[config.mk]
export PLATFORM = ihp-sg13g2
export DESIGN_NAME = mem_arbiter
export DESIGN_NICKNAME = d
export VERILOG_FILES = /design/src/rtl/soc_pkg.sv /design/src/rtl/mem_arb_pick.sv /design/src/rtl/mem_arbiter.sv
export SDC_FILE = /design/constraint.sdc
export NUM_CORES = 1
export LEC_CHECK = 0
export BUFFER_PORTS_ARGS = -buffer_cell sg13g2_buf_2
export CAP_MARGIN = 30
export CORE_UTILIZATION = 27
export CTS_CLUSTER_DIAMETER = 120
export DETAILED_ROUTE_END_ITERATION = 10
export PLACE_DENSITY = 0.88
export SYNTH_ARGS = -nofsm -noshare
export SYNTH_HDL_FRONTEND = slang
export SYNTH_HIERARCHICAL = 1
export SYNTH_SLANG_ARGS = --single-unit
[constraint.sdc]
create_clock -name clk -period 1.6 [get_ports clk]
set_input_delay 0.32 -clock clk [delete_from_list [all_inputs] [get_ports clk]]
set_output_delay 0.32 -clock clk [all_outputs]
set_load 0.05 [all_outputs]
[src/rtl/soc_pkg.sv]
// Shared types and helpers for the memory arbiter slice.
//   owner_t    : which requester owns the response slot in the next cycle
//   port_t     : requester identity, used for the last-grant record
//   GNT_I_BIT / GNT_D_BIT : bit positions inside the one-hot grant vector
//   word_index : byte address -> word index (low byte-lane bits dropped)
package soc_pkg;

  typedef enum logic [1:0] {
    OWN_NONE,
    OWN_I,
    OWN_D
  } owner_t;

  typedef enum logic {
    GNT_I,
    GNT_D
  } port_t;

  localparam int unsigned WORD_BYTES = 4;
  localparam int unsigned GNT_I_BIT  = 0;
  localparam int unsigned GNT_D_BIT  = 1;

  function automatic logic [31:0] word_index(input logic [31:0] byte_addr);
    return byte_addr >> $clog2(WORD_BYTES);
  endfunction

endpackage

[src/rtl/mem_arb_pick.sv]
// Grant policy for the I/D memory arbiter (purely combinational).
// Ports:
//   i_valid, d_valid : requester valids
//   burst_cnt        : consecutive D grants while I has been waiting
//   last_grant       : port that received the most recent grant
//   grant            : one-hot grant, bit GNT_I_BIT = I, bit GNT_D_BIT = D
// Build option: MEM_ARB_ROUND_ROBIN_EN selects alternating grants on
// contention; otherwise D has priority with a starvation guard for I.
module mem_arb_pick
  import soc_pkg::*;
#(
  parameter int unsigned MAX_D_BURST = 4,
  parameter int unsigned CNT_W       = 3
) (
  input  logic             i_valid,
  input  logic             d_valid,
  input  logic [CNT_W-1:0] burst_cnt,
  input  port_t            last_grant,
  output logic [1:0]       grant
);

`ifdef MEM_ARB_ROUND_ROBIN_EN
  logic unused_burst;
  assign unused_burst = ^burst_cnt;
`else
  logic unused_last;
  assign unused_last = logic'(last_grant);
`endif

  always_comb begin
    grant = '0;
    if (i_valid && d_valid) begin
`ifdef MEM_ARB_ROUND_ROBIN_EN
      if (last_grant == GNT_D) grant[GNT_I_BIT] = 1'b1;
      else                     grant[GNT_D_BIT] = 1'b1;
`else
      if (burst_cnt == CNT_W'(MAX_D_BURST)) grant[GNT_I_BIT] = 1'b1;
      else                                  grant[GNT_D_BIT] = 1'b1;
`endif
    end else if (i_valid) begin
      grant[GNT_I_BIT] = 1'b1;
    end else if (d_valid) begin
      grant[GNT_D_BIT] = 1'b1;
    end
  end

endmodule

[src/rtl/mem_arbiter.sv]
// Shares one single-port synchronous RAM between the instruction-fetch (I)
// and load/store (D) ports. One access per cycle; the 1-cycle read response
// is routed back to the port that was granted in the previous cycle.
// Ports:
//   clk, resetn                    : clock, async active-low reset
//   i_valid/i_addr/i_ready         : fetch request channel
//   i_rdata/i_rvalid               : fetch response
//   d_valid/d_addr/d_wstrb/d_wdata : load/store request (wstrb 0 = read)
//   d_ready, d_rdata/d_rvalid      : D accept and response (reads and write acks)
//   mem_en/mem_we/mem_addr/mem_wdata/mem_rdata : RAM interface
// Build option: MEM_ARB_ROUND_ROBIN_EN (policy handled in mem_arb_pick).
module mem_arbiter
  import soc_pkg::*;
#(
  parameter int unsigned ADDR_W      = 32,
  parameter int unsigned DATA_W      = 32,
  parameter int unsigned MEM_WORDS   = 1024,
  parameter int unsigned MAX_D_BURST = 4
) (
  input  logic                         clk,
  input  logic                         resetn,
  input  logic                         i_valid,
  input  logic [ADDR_W-1:0]            i_addr,
  output logic                         i_ready,
  output logic [DATA_W-1:0]            i_rdata,
  output logic                         i_rvalid,
  input  logic                         d_valid,
  input  logic [ADDR_W-1:0]            d_addr,
  input  logic [3:0]                   d_wstrb,
  input  logic [DATA_W-1:0]            d_wdata,
  output logic                         d_ready,
  output logic [DATA_W-1:0]            d_rdata,
  output logic                         d_rvalid,
  output logic                         mem_en,
  output logic [3:0]                   mem_we,
  output logic [$clog2(MEM_WORDS)-1:0] mem_addr,
  output logic [DATA_W-1:0]            mem_wdata,
  input  logic [DATA_W-1:0]            mem_rdata
);

  localparam int unsigned AW    = $clog2(MEM_WORDS);
  localparam int unsigned CNT_W = $clog2(MAX_D_BURST + 1);

  owner_t           owner, owner_nxt;
  port_t            last_grant;
  logic [CNT_W-1:0] burst_cnt;
  logic [1:0]       pick;
  logic [1:0]       gnt;
  logic [ADDR_W-1:0] gnt_addr;
  logic [31:0]      widx;
  logic             unused_idx;

  mem_arb_pick #(
    .MAX_D_BURST (MAX_D_BURST),
    .CNT_W       (CNT_W)
  ) u_pick (
    .i_valid    (i_valid),
    .d_valid    (d_valid),
    .burst_cnt  (burst_cnt),
    .last_grant (last_grant),
    .grant      (pick)
  );

  // No accepts while reset is held.
  assign gnt     = pick & {2{resetn}};
  assign i_ready = gnt[GNT_I_BIT];
  assign d_ready = gnt[GNT_D_BIT];

  // Upper address bits beyond the RAM depth are dropped, so addresses wrap.
  assign gnt_addr   = gnt[GNT_D_BIT] ? d_addr : i_addr;
  assign widx       = word_index(32'(gnt_addr));
  assign unused_idx = ^widx;

  always_comb begin
    mem_en    = |gnt;
    mem_we    = '0;
    mem_wdata = '0;
    mem_addr  = widx[AW-1:0];
    owner_nxt = OWN_NONE;
    if (gnt[GNT_D_BIT]) begin
      mem_we    = d_wstrb;
      mem_wdata = d_wdata;
      owner_nxt = OWN_D;
    end else if (gnt[GNT_I_BIT]) begin
      owner_nxt = OWN_I;
    end
  end

  always_ff @(posedge clk or negedge resetn) begin
    if (!resetn) begin
      owner      <= OWN_NONE;
      burst_cnt  <= '0;
      last_grant <= GNT_I;
    end else begin
      owner <= owner_nxt;
      if (!i_valid || gnt[GNT_I_BIT])
        burst_cnt <= '0;
      else if (gnt[GNT_D_BIT] && burst_cnt != CNT_W'(MAX_D_BURST))
        burst_cnt <= burst_cnt + CNT_W'(1);
      if (|gnt)
        last_grant <= gnt[GNT_D_BIT] ? GNT_D : GNT_I;
    end
  end

  assign i_rvalid = (owner == OWN_I);
  assign d_rvalid = (owner == OWN_D);
  assign i_rdata  = mem_rdata;
  assign d_rdata  = mem_rdata;

endmodule

# Word level (Yosys, flattened, before mapping)

Index checks and enable logic that the tools add are counted.

Word-level logic and storage cells: 27
Input bits: 136
Output and inout bits: 115
Register bits: 5

Equal/unequal tests: 4
Add/subtract/negate cells: 1
Reduce and logical (&&, ||, !) cells: 6
Mux-type cells: 13
Bitwise operators: 1

Operators by type and width:

| cell                  | count |
|---|---|
| $mux W32              | 1 |
| $mux W12              | 1 |
| $mux W1               | 6 |
| $mux W3               | 2 |
| $mux W2               | 2 |
| $mux W4               | 1 |
| $add A3 B1 Y3 const B | 1 |
| $eq A3 B3 Y1 const B  | 1 |
| $ne A3 B3 Y1 const B  | 1 |
| $and A2 B2 Y2         | 1 |
| $eq A2 B1 Y1 const B  | 1 |
| $eq A2 B2 Y1 const B  | 1 |
| $logic_and A1 B1 Y1   | 2 |
| $reduce_bool A2 Y1    | 1 |
| $reduce_or A2 Y1      | 1 |
| $logic_not A1 Y1      | 1 |
| $logic_or A1 B1 Y1    | 1 |

# Logic depth before layout (Yosys ltp)

Gate-level depths: netlist of the first run.

Depth after elaboration: 7
Mapped depth: 7
Mapped depth without buffers: 5

# Hierarchy

Netlist of the first run, hierarchy kept.

By module, submodules not included:

| module       | instances | cells each | sequential area each (µm²) | area an instance (µm²) |
|---|---|---|---|---|
| mem_arbiter  | 1         | 141        | 293.9                      | 1571.3 |
| mem_arb_pick | 1         | 6          | 0.0                        | 61.7 |

# Worst setup path before layout of the first run

Ideal clock, no wire load.

Path kind: input to output
From: input i_valid
To: output mem_wdata[21]
Cell stages on the path: 6
Data required time: 1.280 ns
Slack: 0.170 ns
Buffers on the path: 2
Arrival: 1.110 ns
Cell sequence: nor2b_2 a21oi_1 and2_1 buf_8 buf_4 and2_1

Cells in the longest elaborated chain, start to end: 4
Elaborated cells between the ends (all ways): 5
Those cells by class: 3 x mux; 1 x bitwise; 1 x reduce/logical

RTL lines:

| item                                                  | RTL line                               | source |
|---|---|---|
| from (decl)                                           | mem_arbiter.sv:22                      | `input logic i_valid,` |
| $mux W1 / $logic_and A1 B1 Y1 (equally long branches) | mem_arb_pick.sv:40, mem_arb_pick.sv:32 |  |
| $mux W2 (*)                                           | mem_arb_pick.sv:32                     | `if (i_valid && d_valid) begin` |
| net pick[1]                                           | mem_arbiter.sv:47                      | `logic [1:0] pick;` |
| $and A2 B2 Y2 (*)                                     | mem_arbiter.sv:65                      | `assign gnt = pick & {2{resetn}};` |
| net d_ready                                           | mem_arbiter.sv:31                      | `output logic d_ready,` |
| $mux W32 (*)                                          | mem_arbiter.sv:80                      | `if (gnt[GNT_D_BIT]) begin` |
| to (decl)                                             | mem_arbiter.sv:37                      | `output logic [DATA_W-1:0] mem_wdata,` |

Mark *: on every way through the listed nets, which the timed path passes. The rest lies on a longest branch.

# Worst setup path in the final report of the first run

From: input i_valid
To: output mem_wdata[14]

Cells in the longest elaborated chain, start to end: 4
Elaborated cells between the ends (all ways): 5
Those cells by class: 3 x mux; 1 x bitwise; 1 x reduce/logical

RTL lines:

| item                                                  | RTL line |
|---|---|
| $mux W1 / $logic_and A1 B1 Y1 (equally long branches) | mem_arb_pick.sv:40, mem_arb_pick.sv:32 |
| $mux W2 (*)                                           | mem_arb_pick.sv:32 |
| net pick[1]                                           | mem_arbiter.sv:47 |
| $and A2 B2 Y2 (*)                                     | mem_arbiter.sv:65 |
| $mux W32 (*)                                          | mem_arbiter.sv:80 |

Marked as above.

==> reports/metrics.csv, run 1 <==
metric,value,unit
first-pass GRT wire length,7135,um
number of antenna repair diodes,0,
switching power,186.0,uW
worst clock skew,0.0002313,ns
Worst R2R End,burst_cnt[0]$_DFFE_PN0P_,
Area after DPL,2074,um^2
Synth Instances,145,
Synth warnings,4,
CTS tree,built,
final-report hold violation count,0,
reg2reg start,burst_cnt[0]$_DFFE_PN0P_,
total grt overflow,0,
Worst slew margin,0.9289,
Layout Area Growth over Synthesis,35.68,%
Sink Count,5,
initial drt markers,26,
Worst Path Buf+Inv,4,
Worst Hold Launch,burst_cnt[2]$_DFFE_PN0P_,
Final period util,0.9496,
initial antenna violation count,0,
Fin Setup TNS,0,ns
Max Cap Violations,0,
DIE AREA,12380,um^2
Int Pwr,346.0,uW
max-slew violations,0,
worst reg2reg setup slack,0.66,ns
DR WL Metal3,2645,um
largest net degree at the start of global routing,9,
Worst path slowest cell,and2_2,
Worst Hold Path EP,burst_cnt[2]$_DFFE_PN0P_,
crit-path max FO,8,
GRT Overall Usage,0.05372,
Sw Ratio,0.3494,
RD Place Congestion,0.6128,
"Cell Area, Synth",1571,um^2
vias per cell,4.478,
"delay-heaviest family, CP",buffers and inverters,
clk slew on worst S/H paths,0.03,ns
Avg WL per Cell,25.23,um
ANT nets after route,0,
Metal2 WL,2373,um
worst skew pair latency,0.15,ns
TritonRoute pass-1 iters,4,
post-DP HPWL,4617,um
CTS hold repair buffers,0,
input/output buffers,110,
Seq pwr share,0.331,
post-CTS resize count,0,
Initial Util,0.2885,
Fmax,658.2,MHz
Logic pwr share,0.475,
Crit Path Class,input port to output port,
hold depth,2,
fill count,366,
Tapcell Cnt,0,
CP cell instances,"buf_2, nor2b_2, a21oi_1, and2_2, buf_4, buf_2, and2_1, buf_2",
Max rail drop VDD,0.7440,mV
CP dominant cell by count,buf_2,
RSZ-0062 raised after global routing,no,
Reg area,244.9,um^2
fin cells,201,
vias in the first global route,983,
status,finished clean,
placed instance count,197,
Nets,338,
Setup Buffers After CTS,0,
multi-input logic area,727.6,um^2
final setup vio count,0,
DRC,0,
num rows,19,
CTS max path bufs,2,
WP data required,1.28,ns
slew at the pin closest to its max-slew limit,0.1783,ns
syn_area_per_cell,10.84,um^2
Detailed Route WL,5071,um
"Net Count, Synth",281,
Worst EP arrival,1.20,ns
Core Box Area,5447,um^2
Die W,111.3,um
vias,900,
share of layout cells above drive strength 1,0.6020,
"slowest stage delay, CP",0.15,ns
Root Driver,buf_4,
Critical Path Source Type,input port,
max-fanout violation count,0,
fin area,2132,um^2
R2R cell count,6,
CTS buffer count,3,
worst hold path type,flop to flop,
PwrDens,249.6,nW/um^2
endpoint class of the critical path,output port,
Static Leakage,222.2,nW
Die H,111.3,um
wire length on Metal4,52,um
Period minus WS final,1.519,ns
I/O Pins,251,
H-tree levels,1,
power share of the clock group,0.194,
==> worst reg2reg max path: stages, from the launching register on <==
cell and delay (ns):
dfrbpq_1 0.23, nor2b_2 0.06, a21oi_1 0.09, and2_2 0.15, buf_1 0.11, nand3b_1 0.10
a21oi_1 0.08
==> metal layers <==
layer | vias to the layer above | track usage | part of all wire
Metal5 | - | 0 | 0
Metal1 | 496 | - | -
Metal4 | 0 | 0.003112 | 0.010
Metal3 | 15 | 0.09819 | 0.52
Metal2 | 389 | 0.1155 | 0.47
==> final cells by class <==
| type | count | area share |
|---|---|---|
| Multi-Input combinational cell | 68 | 0.3413 |
| Clock buffer | 3 | 0.02043 |
| Timing Repair Buffer | 122 | 0.5157 |
| Sequential cell | 5 | 0.1149 |
| Inverter | 2 | 0.005106 |
| Clock inverter | 1 | 0.002553 |
==> flip-flops by register name, indices dropped and copies added, names as in the netlist <==
name / cells
owner: 2
burst_cnt: 3
==> worst max-delay path by stage <==
stage | to | slack (ns) | depth (start not counted) | start
final | mem_wdata[14] | 0.08 | 8 | i_valid
after global routing | mem_wdata[5] | 0.002 | 8 | i_valid
after CTS | mem_wdata[8] | 0.004 | 8 | i_valid
after detailed placement | mem_wdata[8] | 0.009 | 8 | i_valid
after global placement | mem_wdata[1] | 0.02 | 8 | i_valid
after floorplan | mem_wdata[21] | 0.17 | 6 | i_valid
==> stage by stage <==
stage	setup slack [ns]	power, mW	utilization	hold WS [ns]
after floorplan	0.1699	0.5046	-	0.3152
after global placement	0.02116	0.4259	0.3807	0.3371
after global routing	0.002424	0.5537	0.3914	0.3799
final	0.08071	0.5322	0.3914	0.3500
after detailed placement	0.008532	0.4298	0.3807	0.3383
after CTS	0.004331	0.5340	0.3897	0.3483
==> layout by cell type (no fill, tap or decap), types with 2 or more instances in the layout <==
master,instances
nor2_1,3
xor2_1,2
inv_1,3
and2_1,36
a21oi_1,2
nor2b_2,2
nand2b_1,3
buf_1,7
mux2_1,10
dfrbpq_1,5
buf_4,4
nand2_1,2
nor2b_1,3
buf_2,114
==> power by group through the flow <==
stage / clock network [mW] / registers (mW) / logic, mW
6_report: 0.103 / 0.176 / 0.253
5_1_grt: 0.111 / 0.176 / 0.266
4_1_cts: 0.105 / 0.176 / 0.253
3_5_place_dp: 0 / 0.177 / 0.252
3_3_place_gp: 0 / 0.177 / 0.249
2_1_floorplan: 0 / 0.177 / 0.328
(Power assumes the default switching activity.)
==> run 2: changes to the inputs <==
CORE_UTILIZATION = 25   (was 27)
PLACE_DENSITY = 0.83   (was 0.88)
clock period = 1.4 ns   (was 1.6 ns; I/O delays follow)
==> run 2 against run 1 <==
Against the previous run: clock skew is essentially flat; highest routed layer unchanged; first-iteration DRC count up 12%; via count is 3.6% higher; core utilization up 3.4 points; sequential share of layout area shrank 1.6 points; wire length up 13%; power increased by 24%; critical path depth is 1 lower; largest power group unchanged; combinational power rose by 35%; critical endpoint is now mem_addr[7]; global-route usage about the same.
==> reports/metrics.csv, run 2 (synthesis gave the netlist of run 1 again) <==
metric,value,unit
status,finished clean,
largest reg by FF count,burst_cnt,
worst reg2reg setup slack,0.48,ns
DIE AREA,13060,um^2
worst skew pair latency,0.15,ns
hold slack,0.3411,ns
worst clock skew,0.0003188,ns
"commonest non-fill, non-tap cell in the layout",buf_2,
endpoint class of the critical path,output port,
Avg WL per Cell,27.85,um
Sink Count,5,
final setup vio count,0,
Detailed Route WL,5710,um
switching power,219.9,uW
largest net degree at the start of global routing,9,
Top Registers,"burst_cnt (3), owner (2)",
Worst Path Buf+Inv,3,
R2R cell count,6,
DRC,0,
CTS tree,built,
Int Pwr,438.2,uW
input/output buffers,110,
Die W,114.3,um
num rows,20,
fill count,384,
post-DP HPWL,4705,um
Initial Util,0.2640,
pre-CTS setup slack,-0.06243,ns
power consumption,658.4,uW
CTS hold repair buffers,0,
power share of the clock group,0.175,
CTS buffer count,3,
Crit Path Class,flop to output port,
final-report hold violation count,0,
Fin Setup TNS,0,ns
vias per cell,4.546,
hold depth,2,
Max Cap Violations,0,
Static Leakage,240.1,nW
"delay-heaviest family, CP",buffers and inverters,
worst hold path type,flop to flop,
slew at the pin closest to its max-slew limit,0.1824,ns
RD Place Congestion,0.6137,
Root Driver,buf_4,
Tapcell Cnt,0,
CTS max path bufs,2,
clk slew on worst S/H paths,0.03,ns
ANT nets after route,0,
Layout Area Growth over Synthesis,60.97,%
I/O Pins,251,
initial drt markers,29,
Worst Hold Launch,burst_cnt[0]$_DFFE_PN0P_,
Worst Hold Path EP,burst_cnt[0]$_DFFE_PN0P_,
Logic pwr share,0.518,
Period minus WS final,1.390,ns
GRT Overall Usage,0.05413,
max-slew violations,0,
total grt overflow,0,
PnR worst setup slack,0.009710,ns
TritonRoute pass-1 iters,4,
share of layout cells above drive strength 1,0.6293,
"commonest non-fill, non-tap cells in the layout","buf_2, and2_1, buf_4",
Max rail drop VDD,1.344,mV
Area after DPL,2143,um^2
vias,932,
WP data required,1.12,ns
Worst R2R End,burst_cnt[2]$_DFFE_PN0P_,
multi-input logic area,733.0,um^2
Die H,114.3,um
Reg area,250.4,um^2
Final period util,0.9931,
Fmax,719.3,MHz
Critical Path Source Type,flop,
H-tree levels,1,
"slowest stage delay, CP",0.19,ns
vias in the first global route,1025,
Worst EP arrival,1.11,ns
CP cell instances,"nor2b_2, a21oi_2, and2_2, buf_8, buf_8, mux2_1, buf_8",
Worst slew margin,0.9272,
Seq pwr share,0.307,
reg2reg start,burst_cnt[2]$_DFFE_PN0P_,
Worst path slowest cell,dfrbpq_2,
crit-path max FO,8,
Sw Ratio,0.3340,
max-fanout violation count,0,
Core Box Area,5951,um^2
PwrDens,260.3,nW/um^2
initial antenna violation count,0,
number of antenna repair diodes,0,
first-pass GRT wire length,7646,um
max reg flops,3,
fin area,2529,um^2
CP dominant cell by count,buf_8,
RSZ-0062 raised after global routing,yes,
Nets,342,
run 2: cell count changes in the layout (fill, tap and decap cells not counted), sizes merged:
cell,before,now
buf,125,129
run 2: layout make-up:
cell class / instances / area share
Timing Repair Buffer: 126 / 0.5875
Multi-Input combinational cell: 68 / 0.2898
Sequential cell: 5 / 0.09900
Clock buffer: 3 / 0.01722
Inverter: 2 / 0.004304
Clock inverter: 1 / 0.002152
run 2: repair_timing:
action	4_1_cts	5_1_grt
resized for setup	24	29
pin swaps	1	1
setup buffers	0	2
setup endpoints to repair	37	45
run 2: per-layer routing:
layer | up-vias | global-route usage | routed length, um
Metal5 | - | 0 | 0
Metal4 | 0 | 0.001481 | 34
Metal3 | 10 | 0.08588 | 2529
Metal2 | 412 | 0.1351 | 3146
Metal1 | 510 | - | -
run 2: power by group through the flow:
| stage | Clock (mW) | Sequential, mW | Combinational, mW |
|---|---|---|---|
| after global routing | 0.122 | 0.202 | 0.358 |
| after global placement | 0 | 0.202 | 0.294 |
| final | 0.115 | 0.202 | 0.341 |
| after detailed placement | 0 | 0.203 | 0.299 |
| after floorplan | 0 | 0.202 | 0.375 |
| after CTS | 0.116 | 0.202 | 0.314 |
run 2: worst min-delay path, cell delays in order (launching register included):
cell	delay, ns
dfrbpq_2	0.20
nand2b_1	0.05
a21oi_1	0.05
run 2: how the worst max path moves through the flow:
| stage | end | cells past startpoint | startpoint | slack (ns) |
|---|---|---|---|---|
| floorplan | mem_wdata[21] | 6 | i_valid | 0.05 |
| global placement | mem_wdata[5] | 8 | i_valid | -0.05 |
| detailed placement | mem_wdata[2] | 8 | i_valid | -0.06 |
| CTS | mem_wdata[2] | 7 | burst_cnt[2]$_DFFE_PN0P_ | 0.01 |
| global route | mem_addr[7] | 7 | burst_cnt[2]$_DFFE_PN0P_ | -0.06 |
| finish | mem_addr[7] | 7 | burst_cnt[2]$_DFFE_PN0P_ | 0.01 |
run 2: through the flow:
stage | util | instances
after detailed placement | 0.3601 | 199
after floorplan | - | 145
final | 0.4250 | 205
after CTS | 0.3896 | 203
after global placement | 0.3601 | 199
after global routing | 0.4250 | 205
==> run 3: changes to the inputs <==
RECOVER_POWER = 100   (was unset)
==> run 3 against run 2 <==
Against the previous run: clock power barely moved; power barely moved; global-route usage did not move; first-iteration DRC count fell by 10%; highest routed layer unchanged; sequential cell count did not move; hold slack barely moved; design area barely moved; largest cell class unchanged; count of clock-buffer cells in the layout did not move; setup slack did not move; register-to-register slack barely moved; combinational power barely moved.
==> reports/metrics.csv, run 3 (synthesis gave the netlist of run 1 again) <==
metric,value,unit
max-fanout violation count,0,
slew at the pin closest to its max-slew limit,0.1825,ns
Worst EP arrival,1.11,ns
placed instance count,199,
RD Place Congestion,0.6137,
Static Leakage,240.5,nW
final-report hold violation count,0,
vias,934,
largest net degree at the start of global routing,9,
H-tree levels,1,
Layout Area Growth over Synthesis,60.85,%
RSZ-0062 raised after global routing,yes,
largest reg by FF count,burst_cnt,
PwrDens,260.4,nW/um^2
Crit Path Class,flop to output port,
Period minus WS final,1.390,ns
final setup vio count,0,
Tapcell Cnt,0,
Metal2 WL,3145,um
Final period util,0.9931,
share of layout cells above drive strength 1,0.6244,
multi-input logic area,733.0,um^2
hold depth,2,
I/O Pins,251,
vias per cell,4.556,
max-slew violations,0,
number of antenna repair diodes,0,
R2R cell count,6,
clk slew on worst S/H paths,0.03,ns
hold slack,0.3411,ns
initial antenna violation count,0,
post-DP HPWL,4705,um
"commonest non-fill, non-tap cells in the layout","buf_2, and2_1, buf_4",
Max rail drop VDD,1.499,mV
Nets,342,
switching power,220.0,uW
input/output buffers,110,
"commonest non-fill, non-tap cell in the layout",buf_2,
worst hold path type,flop to flop,
Root Driver,buf_4,
total grt overflow,0,
worst clock skew,0.0003188,ns
Die W,114.3,um
max reg flops,3,
TritonRoute pass-1 iters,4,
worst skew pair latency,0.15,ns
CTS buffer count,3,
DIE AREA,13060,um^2
Worst R2R End,burst_cnt[2]$_DFFE_PN0P_,
Critical Path Source Type,flop,
Core Box Area,5951,um^2
Max Cap Violations,0,
Top Registers,"burst_cnt (3), owner (2)",
fin cells,205,
vias in the first global route,1025,
Seq pwr share,0.307,
worst reg2reg setup slack,0.48,ns
reg2reg start,burst_cnt[2]$_DFFE_PN0P_,
fill count,383,
power consumption,658.1,uW
Detailed Route WL,5712,um
first-pass GRT wire length,7646,um
WP data required,1.12,ns
endpoint class of the critical path,output port,
DRC,0,
Worst Hold Path EP,burst_cnt[0]$_DFFE_PN0P_,
Sw Ratio,0.3342,
status,finished clean,
CTS max path bufs,2,
Sink Count,5,
power share of the clock group,0.175,
GRT Overall Usage,0.05413,
ANT nets after route,0,
Int Pwr,437.9,uW
Worst Hold Launch,burst_cnt[0]$_DFFE_PN0P_,
Fmax,719.3,MHz
initial drt markers,26,
Worst slew margin,0.9272,
Initial Util,0.2640,
Die H,114.3,um
Avg WL per Cell,27.86,um
num rows,20,
crit-path max FO,8,
CTS hold repair buffers,0,
Reg area,250.4,um^2
CTS tree,built,
wire length on Metal4,34,um
Logic pwr share,0.518,
DR WL Metal3,2532,um
## run 3: cell type report
type                       instances  share of cell area
clock buffer                       3             0.01723
clock inverter                     1            0.002154
inverter                           2            0.004307
multi-input combinational         68              0.2900
sequential                         5             0.09907
timing repair buffer             126              0.5872
## run 3: metal layers
layer,part of all wire,vias to the layer above,global-route usage
Metal5,0,-,0
Metal4,0.0060,0,0.001481
Metal3,0.44,10,0.08588
Metal2,0.55,414,0.1351
Metal1,-,510,-
## run 3: timing repair
action	CTS	global route
setup buffers	0	2
gates resized for setup	24	29
setup endpoints to repair	37	45
pin swaps	1	1
## run 3: stage by stage
| stage | setup WS, ns | TNS [ns] | cell area [um^2] | utilization |
|---|---|---|---|---|
| after floorplan | 0.04987 | 0 | 1571 | - |
| after global placement | -0.04806 | -0.6398 | 2143 | 0.3601 |
| after detailed placement | -0.06243 | -0.9572 | 2143 | 0.3601 |
| after CTS | 0.009599 | 0 | 2319 | 0.3896 |
| after global routing | -0.05610 | -0.3565 | 2527 | 0.4247 |
| final | 0.009710 | 0 | 2527 | 0.4247 |
## run 3: how the worst max path moves through the flow
stage	slack, ns	endpoint	startpoint
4_1_cts	0.01	mem_wdata[2]	burst_cnt[2]$_DFFE_PN0P_
2_1_floorplan	0.05	mem_wdata[21]	i_valid
5_1_grt	-0.06	mem_addr[7]	burst_cnt[2]$_DFFE_PN0P_
3_5_place_dp	-0.06	mem_wdata[2]	i_valid
6_report	0.01	mem_addr[7]	burst_cnt[2]$_DFFE_PN0P_
3_3_place_gp	-0.05	mem_wdata[5]	i_valid
## run 3: power by group through the flow
| stage | sequential (mW) | clock (mW) | combinational (mW) |
|---|---|---|---|
| global placement | 0.202 | 0 | 0.294 |
| finish | 0.202 | 0.115 | 0.341 |
| floorplan | 0.202 | 0 | 0.375 |
| global route | 0.202 | 0.122 | 0.357 |
| CTS | 0.202 | 0.116 | 0.314 |
| detailed placement | 0.203 | 0 | 0.299 |
## run 3: critical path, cell delays in order, from the launching register on
cell      delay (ns)
dfrbpq_2        0.19
nor2b_2         0.09
a21oi_2         0.07
and2_2          0.14
buf_8           0.11
buf_8           0.07
mux2_1          0.18
buf_8           0.10
